The PDK used here is ASAP7 with modified .lib files: the timing, capacitance and power values were changed, while the .lef, .gds and wire RC files are unchanged. All results below are for the modified .lib, and differ from what the original PDK gives.

--- src/rtl/bcd_tick_counter.sv ---
`default_nettype none
// ============================================================================
//  Module      : bcd_tick_counter
//  Description : Prescaled multi-digit BCD up/down counter with a run/hold
//                toggle driven by a raw push-button, plus tick and wrap
//                strobes for the seven-segment display stage.
//  Revision    : 1.0 - initial release
// ============================================================================
module bcd_tick_counter #(
  parameter int PRESCALE    = 10_000_000,
  parameter int DIGITS      = 2,
  parameter int SYNC_STAGES = 2
) (
  input  logic                  CLK,
  input  logic                  RST_N,
  input  logic                  BTN,
  input  logic                  DIR,
  input  logic                  CLR,
  output logic [4*DIGITS-1:0]   BCD,
  output logic                  TICK,
  output logic                  WRAP,
  output logic                  RUNNING
);

  localparam int            PW      = $clog2(PRESCALE);
  localparam logic [PW-1:0] PRE_MAX = PW'(PRESCALE - 1);

  typedef enum logic {
    S_RUN  = 1'b0,
    S_HOLD = 1'b1
  } state_t;

  logic [SYNC_STAGES-1:0] sync_q;
  logic                   btn_prev_q;
  logic                   btn_rise;

  state_t                 state_q, state_d;

  logic [PW-1:0]          pre_q, pre_d;
  logic [4*DIGITS-1:0]    bcd_q, bcd_d;
  logic                   tick_q, tick_d;
  logic                   wrap_q, wrap_d;

  logic [4*DIGITS-1:0]    bcd_step;
  logic                   step_carry;
  logic                   carry;
  logic [3:0]             digit;

  // Button synchroniser chain and previous-level register for edge detection
  always_ff @(posedge CLK or negedge RST_N) begin
    if (!RST_N) begin
      sync_q     <= '0;
      btn_prev_q <= 1'b0;
    end else begin
      sync_q     <= {sync_q[SYNC_STAGES-2:0], BTN};
      btn_prev_q <= sync_q[SYNC_STAGES-1];
    end
  end

  assign btn_rise = sync_q[SYNC_STAGES-1] & ~btn_prev_q;

  // Run/hold state register; reset lands in RUN
  always_ff @(posedge CLK or negedge RST_N) begin
    if (!RST_N) begin
      state_q <= S_RUN;
    end else begin
      state_q <= state_d;
    end
  end

  // Each synchronised button press flips RUN <-> HOLD; CLR leaves it alone
  always_comb begin
    state_d = state_q;
    if (btn_rise) begin
      state_d = (state_q == S_RUN) ? S_HOLD : S_RUN;
    end
  end

  // Stepped digit value: carry/borrow ripples through all digits in one cycle
  always_comb begin
    carry    = 1'b1;
    digit    = '0;
    bcd_step = bcd_q;
    for (int i = 0; i < DIGITS; i++) begin
      digit = bcd_q[4*i +: 4];
      if (carry) begin
        if (DIR) begin
          if (digit >= 4'd9) begin
            digit = 4'd0;
          end else begin
            digit = digit + 4'd1;
            carry = 1'b0;
          end
        end else begin
          if (digit == 4'd0 || digit > 4'd9) begin
            digit = 4'd9;
          end else begin
            digit = digit - 4'd1;
            carry = 1'b0;
          end
        end
      end
      bcd_step[4*i +: 4] = digit;
    end
    step_carry = carry;
  end

  // Prescaler and step selection; clear overrides a coincident step
  always_comb begin
    pre_d  = pre_q;
    bcd_d  = bcd_q;
    tick_d = 1'b0;
    wrap_d = 1'b0;
    if (CLR) begin
      pre_d = '0;
      bcd_d = '0;
    end else if (state_q == S_RUN) begin
      if (pre_q == PRE_MAX) begin
        pre_d  = '0;
        bcd_d  = bcd_step;
        tick_d = 1'b1;
        wrap_d = step_carry;
      end else begin
        pre_d = pre_q + PW'(1);
      end
    end
  end

  // Datapath registers; all outputs come straight from flops
  always_ff @(posedge CLK or negedge RST_N) begin
    if (!RST_N) begin
      pre_q  <= '0;
      bcd_q  <= '0;
      tick_q <= 1'b0;
      wrap_q <= 1'b0;
    end else begin
      pre_q  <= pre_d;
      bcd_q  <= bcd_d;
      tick_q <= tick_d;
      wrap_q <= wrap_d;
    end
  end

  assign BCD     = bcd_q;
  assign TICK    = tick_q;
  assign WRAP    = wrap_q;
  assign RUNNING = (state_q == S_RUN);

endmodule
`default_nettype wire

--- config.mk ---
export PLATFORM = asap7
export DESIGN_NAME = bcd_tick_counter
export DESIGN_NICKNAME = d
export VERILOG_FILES = /design/src/rtl/bcd_tick_counter.sv
export SDC_FILE = /design/constraint.sdc
export NUM_CORES = 1
export LEC_CHECK = 0
export BC_NLDM_LIB_FILES = /design/modified/asap7sc7p5t_AO_RVT_FF_nldm_211120.lib /design/modified/asap7sc7p5t_INVBUF_RVT_FF_nldm_220122.lib /design/modified/asap7sc7p5t_OA_RVT_FF_nldm_211120.lib /design/modified/asap7sc7p5t_SIMPLE_RVT_FF_nldm_211120.lib /design/modified/asap7sc7p5t_SEQ_RVT_FF_nldm_220123.lib
export BUFFER_PORTS_ARGS = -buffer_cell BUFx2_ASAP7_75t_R
export CORE_MARGIN = 1
export CORE_UTILIZATION = 56
export CORNER = BC
export DETAILED_ROUTE_END_ITERATION = 6
export PLACE_DENSITY = 0.75
export SLEW_MARGIN = 10
export SYNTH_ARGS = -nofsm -noshare
export SYNTH_HDL_FRONTEND = slang
export SYNTH_SLANG_ARGS = --single-unit
--- constraint.sdc ---
# times in ps, capacitances in fF
create_clock -name CLK -period 190 [get_ports CLK]
set_input_delay 19 -clock CLK [delete_from_list [all_inputs] [get_ports CLK]]
set_output_delay 19 -clock CLK [all_outputs]
set_load 0.5 [all_outputs]
--- asap7_excerpts/config.mk ---
# Excerpt of asap7/config.mk
# The design's config.mk overrides what is set with ?=.
export DONT_USE_CELLS          = *x1p*_ASAP7* *xp*_ASAP7*
export DONT_USE_CELLS          += SDF* ICG*
export IO_PLACER_H             ?= M4
export IO_PLACER_V             ?= M5
export PLACE_DENSITY ?= 0.60
export MIN_ROUTING_LAYER       ?= M2
export MIN_CLK_ROUTING_LAYER   ?= M4
export MAX_ROUTING_LAYER       ?= M7
--- asap7_excerpts/tech.lef ---
# Excerpt of asap7/lef/asap7_tech_1x_201209.lef
LAYER M1
  TYPE ROUTING ;
  DIRECTION VERTICAL ;
  PITCH 0.036 ;
  WIDTH 0.018 ;
END M1
LAYER M2
  TYPE ROUTING ;
  DIRECTION HORIZONTAL ;
  WIDTH 0.018 ;
  PITCH 0.045 0.036 ;
END M2
LAYER M3
  TYPE ROUTING ;
  DIRECTION VERTICAL ;
  PITCH 0.036 ;
  WIDTH 0.018 ;
END M3
LAYER M4
  TYPE ROUTING ;
  DIRECTION HORIZONTAL ;
  PITCH 0.048 ;
  WIDTH 0.024 ;
END M4
LAYER M5
  TYPE ROUTING ;
  DIRECTION VERTICAL ;
  PITCH 0.048 ;
  WIDTH 0.024 ;
END M5
LAYER M6
  TYPE ROUTING ;
  DIRECTION HORIZONTAL ;
  PITCH 0.064 ;
  WIDTH 0.032 ;
END M6
LAYER M7
  TYPE ROUTING ;
  DIRECTION VERTICAL ;
  PITCH 0.064 ;
  WIDTH 0.032 ;
  TYPE ROUTING ;
  DIRECTION VERTICAL ;
END M7
# Excerpt of asap7/lef/asap7sc7p5t_28_R_1x_220121a.lef
SITE asap7sc7p5t
  CLASS CORE ;
  SIZE 0.054 BY 0.270 ;
END asap7sc7p5t
--- asap7_excerpts/setRC.tcl ---
# Excerpt of asap7/setRC.tcl
# kohm/um and fF/um, for estimates until the routed wires are extracted.
set_layer_rc -layer M2 -resistance 4.62311E-02 -capacitance 1.84542E-01
set_layer_rc -layer M3 -resistance 3.63251E-02 -capacitance 1.53955E-01
set_layer_rc -layer M4 -resistance 2.03083E-02 -capacitance 1.89434E-01
set_layer_rc -layer M5 -resistance 1.93005E-02 -capacitance 1.71593E-01
set_layer_rc -layer M6 -resistance 1.18619E-02 -capacitance 1.76146E-01
set_layer_rc -layer M7 -resistance 1.25311E-02 -capacitance 1.47030E-01
set_wire_rc -signal -resistance 3.23151E-02 -capacitance 1.73323E-01
set_wire_rc -clock -resistance 5.13971E-02 -capacitance 1.44549E-01
--- asap7_excerpts/modified/cells.lib ---
/* Modified .lib (not the original ASAP7 values) */
/* Excerpt of the modified library that the flow read. Cells: for some kinds of gate, the type with
   the most total area after synthesis of run 1. Some cells of the worst setup path after layout of
   run 1 are included. Some of that path's arcs have their delay table, with only the index points
   near the path's slews and loads. Where several tables fit an arc's edges, the slowest sets its
   delay; tables that set no delay on this path are left out. Further tables are examples, with
   their first few index points only. All files have the units and conditions of the first.
   Everything else is left out. */
/* /design/modified/asap7sc7p5t_AO_RVT_FF_nldm_211120.lib (modified) */
library (asap7sc7p5t_AO_RVT_FF_nldm_211120) {
  delay_model : table_lookup;
  capacitive_load_unit (1,ff);
  leakage_power_unit : "1pW";
  time_unit : "1ps";
  voltage_unit : "1V";
  nom_voltage : 0.77;
  lu_table_template (delay_template_7x7_x1) {
    variable_1 : input_net_transition;
    variable_2 : total_output_net_capacitance;
  }
  cell (AO21x1_ASAP7_75t_R) {
    area : 0.08748;
    leakage_power () {
      value : 46.7486;
    }
    pin (Y) {
      direction : output;
      function : "(A1 * A2) + (B)";
      max_capacitance : 46.08;
      timing () {
        related_pin : "A1";
        timing_sense : positive_unate;
        timing_type : combinational;
        cell_rise (delay_template_7x7_x1) {
          index_1 ("10, 20");
          index_2 ("1.44, 2.88, 5.76");
          values ( \
            "17.9284, 22.6388, 31.5432", \
            "19.6594, 24.42, 33.3703" \
          );
        }
      }
    }
    pin (A1) {
      direction : input;
      capacitance : 0.644808;
    }
    pin (A2) {
      direction : input;
      capacitance : 0.65954;
    }
    pin (B) {
      direction : input;
      capacitance : 0.659842;
    }
  }
  cell (AO221x1_ASAP7_75t_R) {
    area : 0.1458;
    pin (Y) {
      direction : output;
      function : "(A1 * A2) + (B1 * B2) + (C)";
      max_capacitance : 46.08;
      timing () {
        related_pin : "C";
        timing_sense : positive_unate;
        timing_type : combinational;
        when : "(A1 * !A2 * B1 * !B2)";
        cell_fall (delay_template_7x7_x1) {
          index_1 ("10, 20");
          index_2 ("0.72, 1.44");
          values ( \
            "25.6396, 28.6266", \
            "28.2647, 31.2432" \
          );
        }
      }
    }
    pin (A1) {
      direction : input;
      capacitance : 0.545374;
    }
    pin (A2) {
      direction : input;
      capacitance : 0.50982;
    }
    pin (B1) {
      direction : input;
      capacitance : 0.593252;
    }
    pin (B2) {
      direction : input;
      capacitance : 0.559089;
    }
    pin (C) {
      direction : input;
      capacitance : 0.555788;
    }
  }
  cell (AOI21x1_ASAP7_75t_R) {
    area : 0.11664;
    pin (Y) {
      direction : output;
      function : "(!A1 * !B) + (!A2 * !B)";
      max_capacitance : 23.04;
      timing () {
        related_pin : "A2";
        timing_sense : negative_unate;
        timing_type : combinational;
        cell_fall (delay_template_7x7_x1) {
          index_1 ("10, 20, 40");
          index_2 ("0.36, 0.72, 1.44");
          values ( \
            "7.06489, 8.03779, 9.87456", \
            "8.44328, 9.57812, 11.6544", \
            "10.2163, 11.632, 14.2462" \
          );
        }
      }
    }
    pin (A1) {
      direction : input;
      capacitance : 1.28938;
    }
    pin (A2) {
      direction : input;
      capacitance : 1.13336;
    }
    pin (B) {
      direction : input;
      capacitance : 1.29128;
    }
  }
}
/* /design/modified/asap7sc7p5t_INVBUF_RVT_FF_nldm_220122.lib (modified) */
library (asap7sc7p5t_INVBUF_RVT_FF_nldm_211120) {
  lu_table_template (delay_template_7x7_x1) {
    variable_1 : input_net_transition;
    variable_2 : total_output_net_capacitance;
  }
  cell (BUFx6f_ASAP7_75t_R) {
    area : 0.1458;
    leakage_power () {
      value : 203.525;
    }
    pin (Y) {
      direction : output;
      function : "A";
      max_capacitance : 184.32;
      timing () {
        related_pin : "A";
        timing_sense : positive_unate;
        timing_type : combinational;
        cell_rise (delay_template_7x7_x1) {
          index_1 ("5, 10, 20");
          index_2 ("2.88, 5.76, 11.52");
          values ( \
            "10.7324, 12.3632, 15.1832", \
            "12.245, 13.8675, 16.663", \
            "14.6788, 16.3201, 19.1277" \
          );
        }
      }
    }
    pin (A) {
      direction : input;
      capacitance : 1.27983;
    }
  }
  cell (INVx1_ASAP7_75t_R) {
    area : 0.04374;
    leakage_power () {
      value : 29.0284;
    }
    pin (Y) {
      direction : output;
      function : "!A";
      max_capacitance : 46.08;
    }
    pin (A) {
      direction : input;
      capacitance : 0.622182;
    }
  }
  cell (INVx4_ASAP7_75t_R) {
    area : 0.08748;
    pin (Y) {
      direction : output;
      function : "!A";
      max_capacitance : 184.32;
      timing () {
        related_pin : "A";
        timing_sense : negative_unate;
        timing_type : combinational;
        cell_rise (delay_template_7x7_x1) {
          index_1 ("40, 80");
          index_2 ("2.88, 5.76, 11.52");
          values ( \
            "7.42909, 10.0775, 14.2413", \
            "9.95727, 13.5742, 19.1002" \
          );
        }
      }
    }
    pin (A) {
      direction : input;
      capacitance : 2.3599;
    }
  }
}
/* /design/modified/asap7sc7p5t_OA_RVT_FF_nldm_211120.lib (modified) */
library (asap7sc7p5t_OA_RVT_FF_nldm_211120) {
  lu_table_template (delay_template_7x7_x1) {
    variable_1 : input_net_transition;
    variable_2 : total_output_net_capacitance;
  }
  cell (OA211x2_ASAP7_75t_R) {
    area : 0.11664;
    pin (Y) {
      direction : output;
      function : "(A1 * B * C) + (A2 * B * C)";
      max_capacitance : 92.16;
      timing () {
        related_pin : "B";
        timing_sense : positive_unate;
        timing_type : combinational;
        when : "(A1 * A2 * C)";
        cell_fall (delay_template_7x7_x1) {
          index_1 ("5, 10, 20, 40");
          index_2 ("1.44, 2.88, 5.76");
          values ( \
            "17.3882, 19.3459, 22.4556", \
            "18.4651, 20.4205, 23.5373", \
            "20.5919, 22.5501, 25.6682", \
            "25.3248, 27.261, 30.3753" \
          );
        }
      }
    }
    pin (A1) {
      direction : input;
      capacitance : 0.708927;
    }
    pin (A2) {
      direction : input;
      capacitance : 0.747249;
    }
    pin (B) {
      direction : input;
      capacitance : 0.572492;
    }
    pin (C) {
      direction : input;
      capacitance : 0.585912;
    }
  }
  cell (OAI21x1_ASAP7_75t_R) {
    area : 0.11664;
    leakage_power () {
      value : 79.6699;
    }
    pin (Y) {
      direction : output;
      function : "(!A1 * !A2) + (!B)";
      max_capacitance : 46.08;
    }
    pin (A1) {
      direction : input;
      capacitance : 1.62337;
    }
    pin (A2) {
      direction : input;
      capacitance : 1.41339;
    }
    pin (B) {
      direction : input;
      capacitance : 1.80635;
    }
  }
}
/* /design/modified/asap7sc7p5t_SIMPLE_RVT_FF_nldm_211120.lib (modified) */
library (asap7sc7p5t_SIMPLE_RVT_FF_nldm_250407) {
  lu_table_template (delay_template_7x7) {
    variable_1 : input_net_transition;
    variable_2 : total_output_net_capacitance;
  }
  power_lut_template (power_template_7x7) {
    variable_1 : input_transition_time;
    variable_2 : total_output_net_capacitance;
  }
  cell (AND3x1_ASAP7_75t_R) {
    area : 0.08748;
    cell_leakage_power : 37.3997;
    leakage_power () {
      value : 37.3997;
    }
    pin (Y) {
      direction : output;
      function : "(A * B * C)";
      max_capacitance : 46.08;
      timing () {
        related_pin : "A";
        timing_sense : positive_unate;
        timing_type : combinational;
        cell_rise (delay_template_7x7) {
          index_1 ("5, 10");
          index_2 ("0.72, 1.44, 2.88");
          values ( \
            "11.3844, 13.2347, 16.3941", \
            "12.292, 14.132, 17.2865" \
          );
        }
      }
      internal_power () {
        related_pin : "C";
        rise_power (power_template_7x7) {
          index_1 ("5, 10");
          index_2 ("0.72, 1.44");
          values ( \
            "0.474384, 0.487266", \
            "0.460396, 0.473139" \
          );
        }
      }
    }
    pin (A) {
      direction : input;
      capacitance : 0.849319;
    }
    pin (B) {
      direction : input;
      capacitance : 0.796181;
    }
    pin (C) {
      direction : input;
      capacitance : 0.839042;
    }
  }
  cell (NAND2x1_ASAP7_75t_R) {
    area : 0.08748;
    cell_leakage_power : 39.4323;
    leakage_power () {
      value : 39.4323;
    }
    pin (Y) {
      direction : output;
      function : "(!A) + (!B)";
      max_capacitance : 46.08;
      timing () {
        related_pin : "A";
        timing_sense : negative_unate;
        timing_type : combinational;
        cell_rise (delay_template_7x7) {
          index_1 ("5, 10, 20");
          index_2 ("0.72, 1.44, 2.88");
          values ( \
            "5.04071, 6.34218, 8.87204", \
            "6.10609, 7.41533, 9.96242", \
            "7.9913, 9.54908, 12.1966" \
          );
        }
      }
    }
    pin (A) {
      direction : input;
      capacitance : 1.13293;
    }
    pin (B) {
      direction : input;
      capacitance : 1.13458;
    }
  }
  cell (NOR2x1_ASAP7_75t_R) {
    area : 0.08748;
    cell_leakage_power : 37.157;
    leakage_power () {
      value : 37.157;
    }
    pin (Y) {
      direction : output;
      function : "(!A * !B)";
      max_capacitance : 46.08;
      timing () {
        related_pin : "A";
        timing_sense : negative_unate;
        timing_type : combinational;
        cell_rise (delay_template_7x7) {
          index_1 ("5, 10, 20");
          index_2 ("0.72, 1.44");
          values ( \
            "4.59917, 5.87965", \
            "5.42528, 6.74663", \
            "6.48957, 8.06499" \
          );
        }
      }
    }
    pin (A) {
      direction : input;
      capacitance : 1.35091;
    }
    pin (B) {
      direction : input;
      capacitance : 1.3692;
    }
  }
  cell (OR4x1_ASAP7_75t_R) {
    area : 0.10206;
    cell_leakage_power : 32.7792;
    leakage_power () {
      value : 32.7792;
    }
    pin (Y) {
      direction : output;
      function : "(A) + (B) + (C) + (D)";
      max_capacitance : 46.08;
      internal_power () {
        related_pin : "D";
        rise_power (power_template_7x7) {
          index_1 ("5, 10");
          index_2 ("0.72, 1.44, 2.88");
          values ( \
            "0.356008, 0.3676, 0.378184", \
            "0.352925, 0.364708, 0.37445" \
          );
        }
      }
    }
    pin (A) {
      direction : input;
      capacitance : 0.65693;
    }
    pin (B) {
      direction : input;
      capacitance : 0.613645;
    }
    pin (C) {
      direction : input;
      capacitance : 0.612334;
    }
    pin (D) {
      direction : input;
      capacitance : 0.630443;
    }
  }
  cell (OR4x2_ASAP7_75t_R) {
    area : 0.11664;
    pin (Y) {
      direction : output;
      function : "(A) + (B) + (C) + (D)";
      max_capacitance : 92.16;
      timing () {
        related_pin : "C";
        timing_sense : positive_unate;
        timing_type : combinational;
        cell_fall (delay_template_7x7) {
          index_1 ("10, 20");
          index_2 ("1.44, 2.88, 5.76, 11.52");
          values ( \
            "20.1868, 22.2507, 25.5551, 30.9671", \
            "21.2764, 23.3394, 26.6438, 32.0573" \
          );
        }
      }
    }
    pin (A) {
      direction : input;
      capacitance : 0.656953;
    }
    pin (B) {
      direction : input;
      capacitance : 0.61397;
    }
    pin (C) {
      direction : input;
      capacitance : 0.611683;
    }
    pin (D) {
      direction : input;
      capacitance : 0.629715;
    }
  }
  cell (TIEHIx1_ASAP7_75t_R) {
    area : 0.04374;
    cell_leakage_power : 0.588095;
    leakage_power () {
      value : 0.588095;
    }
    pin (H) {
      direction : output;
      function : "1";
    }
  }
  cell (XOR2x2_ASAP7_75t_R) {
    area : 0.16038;
    cell_leakage_power : 94.632;
    leakage_power () {
      value : 94.632;
    }
    pin (Y) {
      direction : output;
      function : "(A * !B) + (!A * B)";
      max_capacitance : 92.16;
      timing () {
        related_pin : "A";
        timing_sense : non_unate;
        timing_type : combinational;
        cell_rise (delay_template_7x7) {
          index_1 ("5, 10");
          index_2 ("1.44, 2.88");
          values ( \
            "25.1139, 27.9245", \
            "26.7091, 29.5243" \
          );
        }
      }
    }
    pin (A) {
      direction : input;
      capacitance : 1.28462;
    }
    pin (B) {
      direction : input;
      capacitance : 1.39544;
    }
  }
}
/* /design/modified/asap7sc7p5t_SEQ_RVT_FF_nldm_220123.lib (modified) */
library (asap7sc7p5t_SEQ_RVT_FF_nldm_220123) {
  lu_table_template (delay_template_7x7) {
    variable_1 : input_net_transition;
    variable_2 : total_output_net_capacitance;
  }
  power_lut_template (passive_power_template_7x1) {
    variable_1 : input_transition_time;
  }
  cell (DFFASRHQNx1_ASAP7_75t_R) {
    area : 0.37908;
    leakage_power () {
      value : 122.029;
    }
    pin (QN) {
      direction : output;
      function : "IQN";
      max_capacitance : 46.08;
      timing () {
        related_pin : "CLK";
        timing_sense : non_unate;
        timing_type : rising_edge;
        cell_fall (delay_template_7x7) {
          index_1 ("20, 40, 80");
          index_2 ("2.88, 5.76, 11.52");
          values ( \
            "31.6814, 37.6526, 47.2828", \
            "34.2468, 40.2227, 49.8588", \
            "37.6641, 43.6373, 53.2837" \
          );
        }
      }
    }
    pin (CLK) {
      direction : input;
      capacitance : 0.467931;
      internal_power () {
        when : "(!D * !RESETN * !SETN * !QN)";
        rise_power (passive_power_template_7x1) {
          index_1 ("5, 10");
          values ( \
            "0.50175, 0.49449" \
          );
        }
      }
    }
    pin (D) {
      direction : input;
      capacitance : 0.579789;
    }
    pin (RESETN) {
      direction : input;
      capacitance : 0.746705;
    }
    pin (SETN) {
      direction : input;
      capacitance : 1.08295;
    }
    ff (IQN,IQNN) {
      clear : "!SETN";
      clocked_on : "CLK";
      next_state : "!D";
      preset : "!RESETN";
    }
  }
}
Results with the modified .lib:
# == Cells and area after synthesis of run 1, for the excerpt's cell types ==
# synth_cell_usage
lib_cell,n,total_area_um2
DFFASRHQNx1,38,14.405
AND3x1,22,1.925
OR4x1,17,1.735
AO21x1,15,1.312
NAND2x1,15,1.312
XOR2x2,8,1.283
OAI21x1,10,1.166
NOR2x1,12,1.050
OA211x2,7,0.816
INVx1,18,0.787
BUFx6f,5,0.729
AOI21x1,5,0.583
AO221x1,3,0.437
OR4x2,1,0.117
INVx4,1,0.087
TIEHIx1,1,0.044
types not in the excerpt (20),83,8.719
all cells,261,36.508

# == Worst setup path after layout of run 1, arc by arc ==
# Extracted parasitics: loads include the wires, and delays are computed at the effective capacitance, not at the whole load.
# layout_path_start
path_type,register to register
launch_clock_arrival_ps,36.2
# layout_path_arcs
lib_cell,pins,edges,input_wire_delay_ps,input_transition_ps,fanout,load_fF,cell_delay_ps
DFFASRHQNx1,CLK to QN,rise to fall,0.0,23.7,9,10.53,44.8
INVx4,A to Y,fall to rise,2.3,43.3,6,4.89,9.3
AO21x1,A1 to Y,rise to rise,0.3,12.2,2,2.03,20.2
AOI21x1,A2 to Y,rise to fall,0.1,18.7,1,0.82,9.6
OR4x2,C to Y,fall to fall,0.1,12.5,5,4.90,24.5
AO221x1,C to Y,fall to fall,0.6,14.4,1,0.69,26.7
OA211x2,B to Y,fall to fall,0.1,10.6,1,0.61,17.5
# layout_path_end
arrival_time_ps,192.3
t_required_ps,226.1
setup_slack_ps,33.8

Results with the modified .lib:
==> results.cfg, run 1 <==
[outcome]
status = completed

[global_route]
grt_usage = 0.08117
grt_pass1_wl_um = 1071
grt_start_max_net_pins = 39
gr-total-overflow = 0
grt_pass1_vias = 2322

[setup_path]
end_kind = flip-flop
reg2reg_to = BCD[5]$_DFFE_PN0P_
critPathKind = reg -> reg
crit_fanout = 9
r2r-start = BCD[0]$_DFFE_PN0P_
critPathArrivalTime_ps = 192
r2r_setup_slack_ps = 34
r2r_cells = 6
startpoint_type = flip-flop
required_ps = 226

[clock_network]
clk_path_buf_depth = 2
clk-insertion-delay-late_ps = 37
cts_resized = 0
root_buffer = BUFx2
cts_setup_buffers = 0
clock_sinks = 38
cts_max_level = 2
cts_made_buffers = 5
cts_tree = done
path_clk_slew_ps = 24

[route]
wl_m2_um = 260
drc = 0
wl_per_cell_um = 1.814
wl_m4_um = 64
drtPass1Iterations = 4
vias = 2616
wl_m3_um = 328
vias_per_cell = 7.148
drt_iter0_markers = 45
wirelength_um = 664
antenna_left = 0

[timing]
fmax_mhz = 6402
final.period_utilization = 0.8221
final-setup-viol-count = 0
fin_crit_ps = 156.2
hold_viol_final = 0
grt_setup_unrepaired = false
slew-limit-headroom = 0.6468
slew_violations = 0
finalSetupTns_ps = 0
fin_skew_ps = 3.523
worst_slew_pin_slew_ps = 113.0

[die]
io_pins = 16
die_area_um2 = 101.5
row_count = 29
die_w_um = 10.07
initial_core_util = 0.5795
die_y_um = 10.07
core_um2 = 63.00

[finish]
area_growth_pct = 10.38
drive_above_1_share = 0.2532
postLayoutCoreUtil = 0.6397
final_cell_mix = DFFASRHQNx1 (38), TIEHIx1 (38), BUFx2 (23)
antenna_cells = 0
fin_nets = 312
fill_cells = 370

[pwr]
leakagePower_nw = 12.53
ir_drop_v = 0.006471
power.density_nw_per_um2 = 16310

[synth]
synth_cell_types = 36
ys.warnings.count = 1
yosysTopAreaCell = DFFASRHQNx1
ys_seq_area_frac = 0.3946
synthCells = 261
syn_area_per_cell_um2 = 0.1399
ys_ff_latch = 38
synth_area_um2 = 36.51
synthTopCellsByArea = DFFASRHQNx1 (39%), AND3x1 (5.3%), OR4x1 (4.8%), OR3x1 (3.8%), AO21x1 (3.6%)
synth_top_area_frac = 0.3946

[worst_hold_path]
hold_end = sync_q[0]$_DFF_PN0_
hp-start = BTN
hp-class = in -> reg
min_path_cells = 3

[job]
maxCapViolations = 0

[placed_design]
routabilityCongestion = 0.5773
port_buffers = 15
hpwl_um = 470
==> stage by stage <==
stage	worst slack [ps]	cells	hold slack [ps]	total power, W	instance area (um2)
2_1_floorplan	33.51	298	8.520	0.0004416	38.13
3_3_place_gp	34.70	356	19.32	0.0004552	39.31
3_5_place_dp	32.61	356	19.33	0.0004566	39.31
4_1_cts	36.14	366	7.014	0.0006586	40.30
5_1_grt	33.06	366	7.065	0.0006704	40.30
6_report	33.80	366	8.423	0.0006573	40.30
==> cells in the mapped netlist (all sizes together) <==
library cell	n
OAI21	10
AO221	3
AO21	15
AND3	22
AND5	2
AOI21	5
AND2	12
XNOR2	7
OA211	7
NAND3	1
OR4	18
TIEHI	1
AO32	1
AND4	9
DFFASRHQN	38
INV	21
OA22	2
OR3	16
NOR2	13
OAI22	1
OR2	9
OR5	4
AOI211	1
XOR2	8
NAND2	15
BUF	20
==> kinds of logic (layout without fill, tap and decap cells) <==
family / Yosys count / in the layout / share of synthesized area
simple gates: 121 / 121 / 0.3143
compound gates: 45 / 45 / 0.1382
buf+inv: 41 / 51 / 0.08466
flops: 38 / 38 / 0.3946
xor+xnor: 15 / 15 / 0.06709
other cells: 1 / 38 / 0.001198
==> where the power goes <==
part | internal [W] | total [W] | switching (W)
clock network | 0.000115 | 0.000208 | 0.0000933
registers | 0.000289 | 0.000310 | 0.0000209
logic | 0.0000678 | 0.000139 | 0.0000709
total | 0.000472 | 0.000657 | 0.000185
==> layer usage <==
metal / part of all wire / global-route usage / vias up
M3: 0.49 / 0.1588 / 166
M4: 0.096 / 0.02028 / 22
M5: 0.018 / 0.01606 / 0
M2: 0.39 / 0.2002 / 1464
M6: 0 / 0 / 0
M1: - / - / 964
M7: 0 / 0 / -
==> worst max-delay path, cell delays in order, from the launching register on <==
cell and delay, ps:
DFFASRHQNx1 45, INVx4 9, AO21x1 20, AOI21x1 10
OR4x2 25, AO221x1 27, OA211x2 17
==> state kept, by name, indices dropped and copies added (netlist names) <==
name        count
BCD             8
TICK            1
WRAP            1
btn_prev_q      1
pre_q          24
state_q         1
sync_q          2
==> worst max-delay path by stage <==
stage,from,endpoint,slack [ps],cells after the start
finish,BCD[0]$_DFFE_PN0P_,BCD[5]$_DFFE_PN0P_,34,6
global route,BCD[0]$_DFFE_PN0P_,BCD[5]$_DFFE_PN0P_,33,6
CTS,BCD[0]$_DFFE_PN0P_,BCD[5]$_DFFE_PN0P_,36,6
detailed placement,DIR,BCD[5]$_DFFE_PN0P_,33,7
global placement,DIR,BCD[5]$_DFFE_PN0P_,35,7
floorplan,state_q$_DFFE_PN0P_,pre_q[22]$_DFFE_PN0P_,34,8
==> repair_timing <==
item,in CTS,in global routing
endpoints found under the hold margin,1,0
hold buffers,2,0
endpoints found under the setup margin,0,0
==> final cells by class <==
| cell class | instances | area [um2] | area share |
|---|---|---|---|
| Multi-Input combinational cell | 181 | 18.97 | 0.4707 |
| Sequential cell | 38 | 14.41 | 0.3575 |
| Tap cell | 58 | 1.691 | 0.04197 |
| Timing Repair Buffer | 22 | 1.677 | 0.04161 |
| Tie cell | 38 | 1.662 | 0.04124 |
| Inverter | 21 | 1.050 | 0.02605 |
| Clock buffer | 8 | 0.8456 | 0.02098 |
Power figures use the tool's default switching activity.
==> run 2: changes to the inputs <==
Settings changed: CORE_UTILIZATION 56 to 55, PLACE_DENSITY 0.75 to 0.77.
Clock period 190 ps to 140 ps, I/O delays scaled along.
Results with the modified .lib:
==> run 2 against run 1 <==
Against the previous run:
- total power increased by 42%
- non-clock buffer count increased by 47
- global-route usage increased by 0.48 points
- count of clock-buffer cells in the layout unchanged
- final cell count increased by 13%
- die area increased by 1.5%
- first-iteration DRC count increased by 49%
- via count increased by 6.7%
==> results.cfg, run 2 (same netlist as run 1, synthesis figures left out) <==
[route]
wl_per_cell_um = 1.676
drtPass1Iterations = 4
wl_m3_um = 345
wl_m4_um = 68
wirelength_um = 692
vias_per_cell = 6.760
drt_iter0_markers = 67
antenna_left = 0
drc = 0
vias = 2792
wl_m2_um = 261

[pwr]
clkPwrFrac = 0.303
power.share.switching = 0.2771
power.density_nw_per_um2 = 20840
leakagePower_nw = 18.04
p_int_w = 0.0006764
p_comb_frac = 0.254
ir_drop_v = 0.007910
switching_power_w = 0.0002592
p_seq_frac = 0.443
finalPower_w = 0.0009357

[setup_path]
r2r_cells = 6
r2r-start = pre_q[1]$_DFFE_PN0P_
end_kind = flip-flop
crit_fanout = 4
r2r_setup_slack_ps = 0.7
critPathKind = reg -> reg
reg2reg_to = pre_q[17]$_DFFE_PN0P_
critPathArrivalTime_ps = 167
startpoint_type = flip-flop
required_ps = 168

[timing]
hold_slack_ps = 6.131
final-setup-viol-count = 0
worst_slew_pin_slew_ps = 109.6
grt_setup_unrepaired = true
slew_violations = 0
fin_crit_ps = 139.3
fin_skew_ps = 3.658
slew-limit-headroom = 0.6574
final.period_utilization = 0.9947
hold_viol_final = 0
fmax_mhz = 7181

[clock_network]
clk-insertion-delay-late_ps = 36
path_clk_slew_ps = 24
clk_path_buf_depth = 2
cts_made_buffers = 5
root_buffer = BUFx2
clock_sinks = 38
cts_max_level = 2
cts_tree = done

[global_route]
grt_start_max_net_pins = 39
grt_pass1_vias = 2494
gr-total-overflow = 0
grt_usage = 0.08599
grt_pass1_wl_um = 1143

[finish]
drive_above_1_share = 0.3606
largest_reg_flops = 24
regMostFlops = pre_q
mostFrequentLayoutCell = BUFx3
final_cell_mix = BUFx3 (46), DFFASRHQNx1 (38), TIEHIx1 (38)
antenna_cells = 0
area_growth_pct = 22.96
postLayoutCoreUtil = 0.7078
fin_nets = 359

[die]
io_pins = 16
die_w_um = 10.15
initial_core_util = 0.5756
row_count = 29
die_y_um = 10.15
die_area_um2 = 103.0
core_um2 = 63.42

[placed_design]
routabilityCongestion = 0.6114
port_buffers = 15
hpwl_um = 506

[job]
maxCapViolations = 0

[worst_hold_path]
hp-class = in -> async

[outcome]
status = completed
[run 2: cell count changes in the layout (fill, tap and decap cells not counted), sizes merged]
cell / before / now
BUF: 30 / 77
[run 2: cell type report]
type | count | area, um2
Multi-Input combinational cell | 181 | 19.17
Fill cell | 328 | 18.53
Sequential cell | 38 | 14.41
Timing Repair Buffer | 69 | 6.065
Tap cell | 58 | 1.691
Tie cell | 38 | 1.662
Inverter | 21 | 1.050
Clock buffer | 8 | 0.8456
[run 2: routing by layer]
metal	global-route usage	part of all wire	up-vias
M4	0.01865	0.098	24
M1	-	-	1058
M7	0	0	-
M2	0.2120	0.38	1515
M5	0.01352	0.023	0
M3	0.1734	0.50	195
M6	0	0	0
[run 2: power by group through the flow]
stage	combinational (W)	sequential [W]	clock [W]
after floorplan	0.000173	0.000425	0
after detailed placement	0.000224	0.000429	0
final	0.000237	0.000415	0.000284
after global placement	0.000222	0.000429	0
after CTS	0.000236	0.000415	0.000286
after global routing	0.000246	0.000416	0.000296
[run 2: through the flow]
stage          cells  setup TNS, ps  setup slack (ps)  instance area, um2
2_1_floorplan    298         -25.14            -11.78               38.27
3_3_place_gp     392         -2.319            -2.319               42.69
3_5_place_dp     392         -3.788            -3.788               42.69
4_1_cts          409              0           0.05344               44.31
5_1_grt          413         -1.900            -1.242               44.89
6_report         413              0            0.7374               44.89
[run 2: what timing repair did]
item                                   4_1_cts  5_1_grt
pin swaps                                    2       17
hold buffers                                 2        1
setup buffers                                7        3
gates resized for setup                      1        4
gates cloned                                 0        0
setup endpoints to repair                    6        9
endpoints found under the hold margin        1        1
[run 2: how the worst max path moves through the flow]
stage	from	endpoint	slack, ps	depth (start not counted)
floorplan	state_q$_DFFE_PN0P_	pre_q[22]$_DFFE_PN0P_	-12	8
global placement	pre_q[4]$_DFFE_PN0P_	pre_q[17]$_DFFE_PN0P_	-2	6
detailed placement	pre_q[4]$_DFFE_PN0P_	pre_q[17]$_DFFE_PN0P_	-4	6
CTS	pre_q[6]$_DFFE_PN0P_	pre_q[17]$_DFFE_PN0P_	0.05	6
global route	pre_q[1]$_DFFE_PN0P_	pre_q[17]$_DFFE_PN0P_	-1	6
finish	pre_q[1]$_DFFE_PN0P_	pre_q[17]$_DFFE_PN0P_	0.7	6
[run 2: critical path: stages, from the launching register on]
cell and delay (ps):
DFFASRHQNx1 35, OR4x1 19, OR2x2 12, OR4x1 21, OR4x1 20, XNOR2x1 18
NOR2x1 5
==> run 3: changes to the inputs <==
Settings changed: BUFFER_PORTS_ARGS -buffer_cell BUFx2_ASAP7_75t_R to -buffer_cell BUFx4_ASAP7_75t_R.
Results with the modified .lib:
==> run 3 against run 2 <==
Against the previous run:
- combinational power up 3%
- clock power grew 3%
- sequential share of layout area is 0.52 points lower
- first-iteration DRC count shrank 27%
- global-route usage grew 0.093 points
- utilization is 1.2 points higher
- final cell count rose by 0.48%
- critical endpoint unchanged
- highest routed layer unchanged
==> results.cfg, run 3 (same netlist as run 1, synthesis figures left out) <==
[outcome]
status = completed

[placed_design]
hpwl_um = 514.5
placed_cells = 391
routabilityCongestion = 0.6255
port_buffers = 15

[die]
row_count = 29
die_w_um = 10.15
io_pins = 16
die_y_um = 10.15
core_um2 = 63.42
initial_core_util = 0.5756
die_area_um2 = 103.0

[timing]
slew_violations = 0
final-setup-viol-count = 0
hold_viol_final = 0
finalSetupTns_ps = 0
fin_skew_ps = 4.487
hold_slack_ps = 5.297
fin_crit_ps = 137.9
slew-limit-headroom = 0.8072
worst_slew_pin_slew_ps = 61.69
fmax_mhz = 7254
grt_setup_unrepaired = true
final.period_utilization = 0.9847

[global_route]
grt_start_max_net_pins = 39
gr-total-overflow = 0
grt_pass1_vias = 2493
grt_pass1_wl_um = 1157
grt_usage = 0.08692

[clock_network]
clk_path_buf_depth = 2
path_clk_slew_ps = 25
clk-insertion-delay-late_ps = 37
cts_tree = done
cts_made_buffers = 5
root_buffer = BUFx2
clock_sinks = 38
cts_max_level = 2

[pwr]
finalPower_w = 0.0009508
p_comb_frac = 0.258
p_int_w = 0.0006913
p_seq_frac = 0.435
ir_drop_v = 0.008472
leakagePower_nw = 18.94
clkPwrFrac = 0.307
power.share.switching = 0.2728
power.density_nw_per_um2 = 20830
switching_power_w = 0.0002594

[finish]
final_cells = 415
postLayoutCoreUtil = 0.7195
antenna_cells = 0
regMostFlops = pre_q
fin_nets = 362
mostFrequentLayoutCell = BUFx3
largest_reg_flops = 24
area_growth_pct = 25.00
drive_above_1_share = 0.3697
final_cell_mix = BUFx3 (50), DFFASRHQNx1 (38), TIEHIx1 (38)

[route]
top_layer = M5
wl_per_cell_um = 1.701
drt_iter0_markers = 49
vias_per_cell = 6.778
wl_m2_um = 266
wl_m3_um = 359
drc = 0
vias = 2813
wl_m4_um = 69
antenna_left = 0
drtPass1Iterations = 4
wirelength_um = 706

[setup_path]
critPathArrivalTime_ps = 168
slowest_delay_ps = 33
crit_chain = OR3x1 -> OR5x1 -> OR4x1 -> OR4x1 -> XNOR2x1 -> NOR2x1
end_kind = flip-flop
cp_slowest_cell = DFFASRHQNx1
crit_path_frequent_cell = OR4x1
critPathKind = reg -> reg
crit_fanout = 4
startpoint_type = flip-flop
required_ps = 170

[worst_hold_path]
hp-class = in -> async

[job]
maxCapViolations = 0
run 3: changes by cell type in the layout (fill, tap and decap cells not counted), sizes merged:
cell,change
BUF,+2
run 3: critical path, delay by kind of cell (launching register included):
kind,cells,cell delay [ps]
xor gates and xnor gates,1,18
DFF,1,33
and+or+nand+nor,5,80
run 3: area by class of cell:
| class | count | area, um2 |
|---|---|---|
| tie | 38 | 1.662 |
| inverter | 21 | 1.050 |
| fill | 333 | 17.79 |
| timing repair buffer | 72 | 6.707 |
| clock buffer | 7 | 0.8311 |
| sequential | 38 | 14.41 |
| multi-input combinational | 181 | 19.29 |
| tap | 58 | 1.691 |
run 3: worst paths after layout:
| kind | start | to | slack [ps] | cells past startpoint |
|---|---|---|---|---|
| setup reg to reg | pre_q[6]$_DFFE_PN0P_ | pre_q[17]$_DFFE_PN0P_ | 2 | 6 |
| max in group asynchronous | RST_N | BCD[4]$_DFFE_PN0P_ | 119 | 2 |
| hold reg to reg | sync_q[0]$_DFF_PN0_ | sync_q[1]$_DFF_PN0_ | 20 | 1 |
| setup / recovery | pre_q[6]$_DFFE_PN0P_ | pre_q[17]$_DFFE_PN0P_ | 2 | 6 |
| hold / removal | RST_N | pre_q[18]$_DFFE_PN0P_ | 5 | 2 |
| min in group CLK | CLR | pre_q[1]$_DFFE_PN0P_ | 9 | 3 |
run 3: per-layer routing:
layer | track usage | vias to the layer above
M5 | 0.01226 | 0
M4 | 0.01744 | 17
M6 | 0 | 0
M3 | 0.1755 | 192
M7 | 0 | -
M2 | 0.2164 | 1539
M1 | - | 1065
run 3: power by group through the flow:
stage / logic (W) / clock network [W] / registers, W
after floorplan: 0.000173 / 0 / 0.000425
after global placement: 0.000228 / 0 / 0.000429
after detailed placement: 0.000230 / 0 / 0.000428
after CTS: 0.000243 / 0.000294 / 0.000414
after global routing: 0.000254 / 0.000302 / 0.000415
final: 0.000245 / 0.000292 / 0.000414
run 3: stage by stage:
step	instance area [um2]	setup WS, ps
2_1_floorplan	38.27	-11.78
3_3_place_gp	43.04	-2.166
3_5_place_dp	43.04	-3.431
4_1_cts	44.63	0.1180
5_1_grt	45.64	-0.5250
6_report	45.64	2.146
run 3: what timing repair did:
item | in CTS | in global routing
pin swaps | 2 | 9
setup buffers | 6 | 8
endpoints found under the setup margin | 5 | 10
gates resized for setup | 1 | 5
hold buffers | 3 | 0
endpoints found under the hold margin | 38 | 0
